$ cat config.mk
export PLATFORM = ihp-sg13g2
export DESIGN_NAME = field_serializer
export DESIGN_NICKNAME = d
export VERILOG_FILES = /design/src/rtl/field_serializer_pkg.sv /design/src/rtl/field_serializer_varint_emitter.sv /design/src/rtl/field_serializer.sv
export SDC_FILE = /design/constraint.sdc
export NUM_CORES = 1
export LEC_CHECK = 0
export CAP_MARGIN = 20
export CORE_MARGIN = 24
export CORE_UTILIZATION = 40
export DETAILED_ROUTE_END_ITERATION = 10
export DONT_BUFFER_PORTS = 1
export GPL_ROUTABILITY_DRIVEN = 0
export REMOVE_ABC_BUFFERS = 1
export SYNTH_ARGS = -nofsm -noshare
export SYNTH_HDL_FRONTEND = slang
export SYNTH_SLANG_ARGS = --single-unit
$ cat constraint.sdc
create_clock -name clk -period 2.3 [get_ports clk]
set_input_delay 0.46 -clock clk [delete_from_list [all_inputs] [get_ports clk]]
set_output_delay 0.46 -clock clk [all_outputs]
set_load 0.02 [all_outputs]
$ cat src/rtl/field_serializer_pkg.sv
// Shared types, wire-type codes and helper functions for the protobuf field serializer.
package field_serializer_pkg;

  // Protobuf wire types handled (or recognised) by the serializer.
  localparam logic [2:0] WT_VARINT  = 3'd0;
  localparam logic [2:0] WT_FIXED64 = 3'd1;
  localparam logic [2:0] WT_LEN     = 3'd2;
  localparam logic [2:0] WT_FIXED32 = 3'd5;

  // One field descriptor as delivered by the object buffer.
  typedef struct packed {
    logic [28:0] field_id;
    logic [2:0]  wire_type;
    logic [3:0]  size_bytes;
    logic [31:0] offset;
    logic        nested;
  } table_entry_t;

  typedef enum logic [2:0] {
    ST_IDLE     = 3'd0,
    ST_TAG      = 3'd1,
    ST_MEM_REQ  = 3'd2,
    ST_MEM_WAIT = 3'd3,
    ST_VALUE    = 3'd4,
    ST_DONE     = 3'd5
  } ser_state_e;

  // Protobuf key: field number shifted over the 3-bit wire type.
  function automatic logic [63:0] make_tag(input logic [28:0] field_id, input logic [2:0] wire_type);
    return {32'd0, field_id, wire_type};
  endfunction

  // Wire types whose value is fetched from memory and emitted here.
  function automatic logic wt_has_value(input logic [2:0] wire_type);
    return (wire_type == WT_VARINT) || (wire_type == WT_FIXED64) || (wire_type == WT_FIXED32);
  endfunction

  // Keep only the bytes of the C++ scalar; never sign-extend.
  function automatic logic [63:0] mask_to_size(input logic [63:0] value, input logic [3:0] size_bytes);
    logic [63:0] masked;
    case (size_bytes)
      4'd1:    masked = {56'd0, value[7:0]};
      4'd2:    masked = {48'd0, value[15:0]};
      4'd4:    masked = {32'd0, value[31:0]};
      default: masked = value;
    endcase
    return masked;
  endfunction

endpackage

$ cat src/rtl/field_serializer_varint_emitter.sv
// Byte emitter: varint (7 bits per byte, continuation in bit 7) or fixed-width little-endian.
module field_serializer_varint_emitter (
  input  logic        clk,
  input  logic        reset_n,
  input  logic        load,
  input  logic [63:0] load_value,
  input  logic        load_fixed,
  input  logic [3:0]  load_nbytes,
  input  logic        load_final,
  input  logic        out_ready,
  output logic [7:0]  out_byte,
  output logic        out_valid,
  output logic        out_last,
  output logic        byte_done
);

  logic [63:0] val_r, val_nx_s;
  logic        fixed_r, fixed_nx_s;
  logic [3:0]  cnt_r, cnt_nx_s;
  logic        final_r, final_nx_s;
  logic        valid_nx_s;
  logic [7:0]  byte_nx_s;
  logic        last_nx_s;
  logic [7:0]  out_byte_r;
  logic        out_valid_r, out_last_r, seg_last_r;
  logic        accept_s;

  assign accept_s  = out_valid_r & out_ready;
  assign byte_done = accept_s & seg_last_r;
  assign out_byte  = out_byte_r;
  assign out_valid = out_valid_r;
  assign out_last  = out_last_r;

  // Next shift-register contents: load a new value or consume the accepted byte.
  always_comb begin
    val_nx_s   = val_r;
    fixed_nx_s = fixed_r;
    cnt_nx_s   = cnt_r;
    final_nx_s = final_r;
    valid_nx_s = out_valid_r;
    if (load) begin
      val_nx_s   = load_value;
      fixed_nx_s = load_fixed;
      cnt_nx_s   = load_nbytes;
      final_nx_s = load_final;
      valid_nx_s = 1'b1;
    end else if (accept_s) begin
      if (seg_last_r) begin
        valid_nx_s = 1'b0;
      end else begin
        if (fixed_r) begin
          val_nx_s = {8'd0, val_r[63:8]};
        end else begin
          val_nx_s = {7'd0, val_r[63:7]};
        end
        cnt_nx_s = cnt_r - 4'd1;
      end
    end else begin
      valid_nx_s = out_valid_r;
    end
  end

  // Byte output mux shared by the varint and fixed-width encodings.
  always_comb begin
    byte_nx_s = 8'd0;
    last_nx_s = 1'b0;
    if (fixed_nx_s) begin
      byte_nx_s = val_nx_s[7:0];
      last_nx_s = (cnt_nx_s <= 4'd1);
    end else begin
      byte_nx_s = {(val_nx_s[63:7] != 57'd0), val_nx_s[6:0]};
      last_nx_s = (val_nx_s[63:7] == 57'd0);
    end
  end

  // Registered byte stream; byte and flags only move on load or acceptance.
  always_ff @(posedge clk or negedge reset_n) begin
    if (!reset_n) begin
      val_r       <= 64'd0;
      fixed_r     <= 1'b0;
      cnt_r       <= 4'd0;
      final_r     <= 1'b0;
      out_valid_r <= 1'b0;
      out_byte_r  <= 8'd0;
      out_last_r  <= 1'b0;
      seg_last_r  <= 1'b0;
    end else begin
      val_r       <= val_nx_s;
      fixed_r     <= fixed_nx_s;
      cnt_r       <= cnt_nx_s;
      final_r     <= final_nx_s;
      out_valid_r <= valid_nx_s;
      if (valid_nx_s) begin
        out_byte_r <= byte_nx_s;
        seg_last_r <= last_nx_s;
        out_last_r <= last_nx_s & final_nx_s;
      end else begin
        seg_last_r <= 1'b0;
        out_last_r <= 1'b0;
      end
    end
  end

endmodule

$ cat src/rtl/field_serializer.sv
// Serializes one table entry: tag varint, memory fetch of the scalar, then its wire encoding.
module field_serializer
  import field_serializer_pkg::*;
#(
  parameter int ADDR_W = 64,
  parameter int DATA_W = 64
) (
  input  logic              clk,
  input  logic              reset_n,
  input  table_entry_t      in_entry,
  input  logic              in_entry_valid,
  input  logic [ADDR_W-1:0] cpp_base_addr,
  output logic              ser_ready,
  output logic              ser_done,
  output logic              mem_req,
  output logic [ADDR_W-1:0] mem_addr,
  input  logic              mem_gnt,
  input  logic              mem_rvalid,
  input  logic [DATA_W-1:0] mem_rdata,
  output logic [7:0]        out_byte,
  output logic              out_valid,
  input  logic              out_ready,
  output logic              out_last,
  output logic              err
);

  ser_state_e        state_r, state_nx_s;
  logic              accept_s;
  logic [2:0]        wt_r;
  logic [3:0]        size_r;
  logic [31:0]       offset_r;
  logic              nested_r;
  logic [ADDR_W-1:0] base_r;
  logic              unsupported_s;
  logic [63:0]       rdata_s;
  logic              em_load_s, em_fixed_s, em_final_s, em_done_s;
  logic [63:0]       em_value_s;
  logic [3:0]        em_nbytes_s;
  logic              ser_ready_r, ser_done_r, mem_req_r, err_r;
  logic [ADDR_W-1:0] mem_addr_r;

  assign rdata_s       = 64'(mem_rdata);
  assign unsupported_s = !nested_r && !wt_has_value(wt_r);
  assign ser_ready     = ser_ready_r;
  assign ser_done      = ser_done_r;
  assign mem_req       = mem_req_r;
  assign mem_addr      = mem_addr_r;
  assign err           = err_r;

  // Next state and emitter load commands.
  always_comb begin
    state_nx_s  = state_r;
    accept_s    = 1'b0;
    em_load_s   = 1'b0;
    em_value_s  = 64'd0;
    em_fixed_s  = 1'b0;
    em_nbytes_s = 4'd0;
    em_final_s  = 1'b0;
    case (state_r)
      ST_IDLE: begin
        if (in_entry_valid && ser_ready_r) begin
          accept_s = 1'b1;
          if (in_entry.field_id == 29'd0) begin
            state_nx_s = ST_DONE;
          end else begin
            state_nx_s = ST_TAG;
            em_load_s  = 1'b1;
            em_value_s = make_tag(in_entry.field_id, in_entry.wire_type);
            // The tag ends the entry when no value follows it.
            em_final_s = in_entry.nested || !wt_has_value(in_entry.wire_type);
          end
        end else begin
          state_nx_s = ST_IDLE;
        end
      end
      ST_TAG: begin
        if (em_done_s) begin
          if (nested_r || unsupported_s) begin
            state_nx_s = ST_DONE;
          end else begin
            state_nx_s = ST_MEM_REQ;
          end
        end else begin
          state_nx_s = ST_TAG;
        end
      end
      ST_MEM_REQ: begin
        if (mem_gnt) begin
          state_nx_s = ST_MEM_WAIT;
        end else begin
          state_nx_s = ST_MEM_REQ;
        end
      end
      ST_MEM_WAIT: begin
        if (mem_rvalid) begin
          state_nx_s = ST_VALUE;
          em_load_s  = 1'b1;
          em_final_s = 1'b1;
          case (wt_r)
            WT_FIXED64: begin
              em_value_s  = rdata_s;
              em_fixed_s  = 1'b1;
              em_nbytes_s = 4'd8;
            end
            WT_FIXED32: begin
              em_value_s  = {32'd0, rdata_s[31:0]};
              em_fixed_s  = 1'b1;
              em_nbytes_s = 4'd4;
            end
            default: begin
              em_value_s = mask_to_size(rdata_s, size_r);
            end
          endcase
        end else begin
          state_nx_s = ST_MEM_WAIT;
        end
      end
      ST_VALUE: begin
        if (em_done_s) begin
          state_nx_s = ST_DONE;
        end else begin
          state_nx_s = ST_VALUE;
        end
      end
      ST_DONE: state_nx_s = ST_IDLE;
      default: state_nx_s = ST_IDLE;
    endcase
  end

  // State register and registered control outputs decoded from the next state.
  always_ff @(posedge clk or negedge reset_n) begin
    if (!reset_n) begin
      state_r     <= ST_IDLE;
      ser_ready_r <= 1'b1;
      ser_done_r  <= 1'b0;
      mem_req_r   <= 1'b0;
      err_r       <= 1'b0;
    end else begin
      state_r     <= state_nx_s;
      ser_ready_r <= (state_nx_s == ST_IDLE);
      ser_done_r  <= (state_nx_s == ST_DONE);
      mem_req_r   <= (state_nx_s == ST_MEM_REQ);
      err_r       <= (state_r == ST_TAG) && em_done_s && unsupported_s;
    end
  end

  // Entry latch on acceptance; read address computed once and held through the request.
  always_ff @(posedge clk or negedge reset_n) begin
    if (!reset_n) begin
      wt_r       <= 3'd0;
      size_r     <= 4'd0;
      offset_r   <= 32'd0;
      nested_r   <= 1'b0;
      base_r     <= '0;
      mem_addr_r <= '0;
    end else begin
      if (accept_s) begin
        wt_r     <= in_entry.wire_type;
        size_r   <= in_entry.size_bytes;
        offset_r <= in_entry.offset;
        nested_r <= in_entry.nested;
        base_r   <= cpp_base_addr;
      end
      if ((state_nx_s == ST_MEM_REQ) && (state_r != ST_MEM_REQ)) begin
        mem_addr_r <= base_r + ADDR_W'(offset_r);
      end
    end
  end

  field_serializer_varint_emitter u_emitter (
    .clk         (clk),
    .reset_n     (reset_n),
    .load        (em_load_s),
    .load_value  (em_value_s),
    .load_fixed  (em_fixed_s),
    .load_nbytes (em_nbytes_s),
    .load_final  (em_final_s),
    .out_ready   (out_ready),
    .out_byte    (out_byte),
    .out_valid   (out_valid),
    .out_last    (out_last),
    .byte_done   (em_done_s)
  );

endmodule

==> out/metrics.yaml <==
status: "completed"
clock.fmax_mhz: 461
worst-path-max-fanout: 8
ys_seq_elements: 256
rsz0062_at_grt: "false"
holdPathEnd: "u_emitter.val_r[51]"
hpwl_mm: 45.1
powerDensity_mw_per_mm2: 665
tap_cells: 0
clock_skew_ns: 0.00972
slew_headroom_pct: 82.7
hold_depth: 2
cts-root-buf: "buf_8"
r2r.worst_path.cells: 12
ys_types: 32
ys_seq_area_share_pct: 49.9
coreArea_mm2: 0.0616
routed_wl_mm: 57.1
start_util_pct: 40.9
crit_required_ns: 2.48
drc_errors: 0
antenna_found_initial: 0
drtPass1Iterations: 5
p_leak_nw: 2280
cp-end-kind: "flop"
worst_slew_pin_slew_ns: 0.433
die_h_um: 299
ctsLongestPathBuffers: 3
fin_crit_ns: 2.17
reg2reg_slack_ns: 0.18
fanout_violations: 0
vias: 11300
io_pins: 281
track_usage_pct: 8.12
n_fill_cell: 3631
clock_latency_ns: 0.30
grt_max_degree: 257
grt-ovfl-total: 0
ys.flop_type: "dfrbpq_1"
grt_pass1_vias: 11200
die_area_mm2: 0.0892
viasPerCell: 6.89
n_antenna_cell: 0
htreeDepth: 3
ys_warn_count: 1
hp-class: "in2reg"
drive_gt1_share_pct: 5.27
nNetsFinal: 1838
r2r-end: "u_emitter.out_last"
cts_sinks: 256
slew_viol_final: 0
hold_buffers: 0
fin_area_mm2: 0.0274
syn_area_mm2: 0.0251
total_power_mw: 18.2
criticalPathCategory: "in2reg"
post_dp_cell_area_mm2: 0.0256
grt_pass1_wl_mm: 83.8
maxCapViolCount: 0
rows: 65
avgSynthCellArea_um2: 16.4
r2r_start: "u_emitter.fixed_r"
drt-initial-drc-count: 656
tritoncts: "built"
worstHoldStart: "mem_rdata[51]"
fin_crit_sh_pct: 94.3
numPortBuffers: 0
setup_viol: 0
synthCells: 1534
numCtsBuffers: 41
cts.clk_slew.worst_paths_ns: 0.03
drt-wirelength-per-cell_um: 35.0
dieWidth_um: 299
area_delta_synth_final_pct: 8.90
timing.critical_path.from_type: "input pin"
final_antenna_net_count: 0
arrival_ns: 2.34
ir_drop_uv: 7150
hold_viol_final: 0
area by class of cell:
cell class              instances  area (µm²)  share of cell area (%)
inverters                      60         327                    1.19
clock buffers                  41        1660                    6.08
repair buffers                180        1440                    5.25
multi-input cells            1096       11400                    41.6
flip-flops and latches        256       12600                    45.9
kinds of logic (layout without fill, tap and decap cells):
family / after synthesis / count (layout) / share of synthesized area (%)
multiplexers: 93 / 93 / 6.71
flip-flops: 256 / 256 / 49.9
AND/OR/NAND/NOR: 497 / 497 / 17.0
XOR/XNOR: 97 / 97 / 5.60
AO/OA/AOI/OAI: 409 / 409 / 15.8
buffers and inverters: 182 / 281 / 5.04
cells in the final DEF, fill, tap and decap left out, types with 3 or more instances in the layout:
cell	n
dfrbpq_1	246
nand2_1	210
o21ai_1	192
buf_1	156
a21oi_1	129
mux2_1	93
inv_1	60
a22oi_1	50
xnor2_1	50
nand2b_1	47
xor2_1	47
nor2_1	46
nor2b_1	36
buf_16	32
nand3_1	27
nor4_1	22
and2_1	22
nor3_1	20
a21o_1	18
a221oi_1	17
buf_2	16
nand4_1	15
buf_8	14
or2_1	11
and3_1	10
dfrbpq_2	10
or4_1	8
nand3b_1	6
and4_1	6
nor4_2	4
or3_1	3
buf_4	3
where the power goes:
group	switching, mW	internal, mW	total, mW
Combinational	2.54	2.37	4.91
Clock	1.30	2.31	3.61
Sequential	1.33	8.36	9.69
Total	5.17	13.0	18.2
synth_stat cells, types with 6 or more instances:
| cell | n | share of area [%] |
|---|---|---|
| mux2_1 | 93 | 6.7 |
| nor3_1 | 20 | 0.72 |
| a21oi_1 | 130 | 4.7 |
| nand3b_1 | 6 | 0.30 |
| nand3_1 | 27 | 0.97 |
| a22oi_1 | 50 | 2.2 |
| buf_2 | 8 | 0.29 |
| or2_1 | 11 | 0.40 |
| dfrbpq_1 | 256 | 50 |
| a221oi_1 | 17 | 0.98 |
| inv_1 | 60 | 1.3 |
| a21o_1 | 19 | 0.96 |
| xor2_1 | 47 | 2.7 |
| nand2b_1 | 47 | 1.7 |
| o21ai_1 | 192 | 6.9 |
| nor4_1 | 26 | 1.1 |
| and2_1 | 22 | 0.79 |
| and4_1 | 7 | 0.40 |
| nand4_1 | 15 | 0.65 |
| nand2_1 | 210 | 6.1 |
| and3_1 | 10 | 0.51 |
| nor2_1 | 46 | 1.3 |
| or4_1 | 8 | 0.46 |
| xnor2_1 | 50 | 2.9 |
| buf_1 | 111 | 3.2 |
| nor2b_1 | 37 | 1.3 |
worst max path at each step:
stage,start,endpoint,slack [ns],depth (start not counted)
global placement,in_entry[48],u_emitter.out_last,-0.08,14
finish,in_entry[48],u_emitter.out_last,0.13,13
detailed placement,in_entry[48],u_emitter.out_last,-0.09,14
floorplan,in_entry_valid,u_emitter.out_last,-8.80,10
global route,offset_r[1],mem_addr[27],0.01,12
CTS,base_r[25],mem_addr[61],0.03,13
critical path, cell delays in order:
cell,delay (ns)
nor4_1,0.21
nand2_1,0.09
nor4_1,0.38
buf_1,0.17
nor2b_1,0.05
or2_1,0.17
buf_2,0.15
o21ai_1,0.17
nor4_2,0.10
nand4_1,0.07
or4_1,0.15
a21oi_1,0.09
and2_1,0.08
state kept, by name, indices dropped and copies added (netlist names), 3 cells and up:
signal	flops
base_r	64
mem_addr	64
u_emitter.val_r	64
offset_r	32
u_emitter.out_byte	8
size_r	4
u_emitter.cnt_r	4
state_r	3
wt_r	3
per-layer routing:
metal	GRT usage, %	up-vias	wire, µm
Metal1	-	5689	-
Metal2	19.8	5278	29600
Metal3	13.1	291	25500
Metal4	0.220	0	2030
Metal5	0	-	0
timing repair:
action / CTS / global route
setup buffers: 0 / 11
setup endpoints to repair: 0 / 20
gates resized for setup: 0 / 20
per-stage QoR:
stage          worst slack, ns  instances  TNS (ns)  util, %  hold WS, ns
4_1_cts                 0.0350       1623         0     44.2        0.224
2_1_floorplan            -8.80       1412  -1483.77        -        0.292
5_1_grt                 0.0109       1633         0     44.5        0.222
6_report                 0.132       1633         0     44.5        0.267
3_3_place_gp           -0.0785       1582    -0.193     41.5        0.309
3_5_place_dp           -0.0948       1582    -0.226     41.5        0.313
Power figures use the tool's default switching activity.
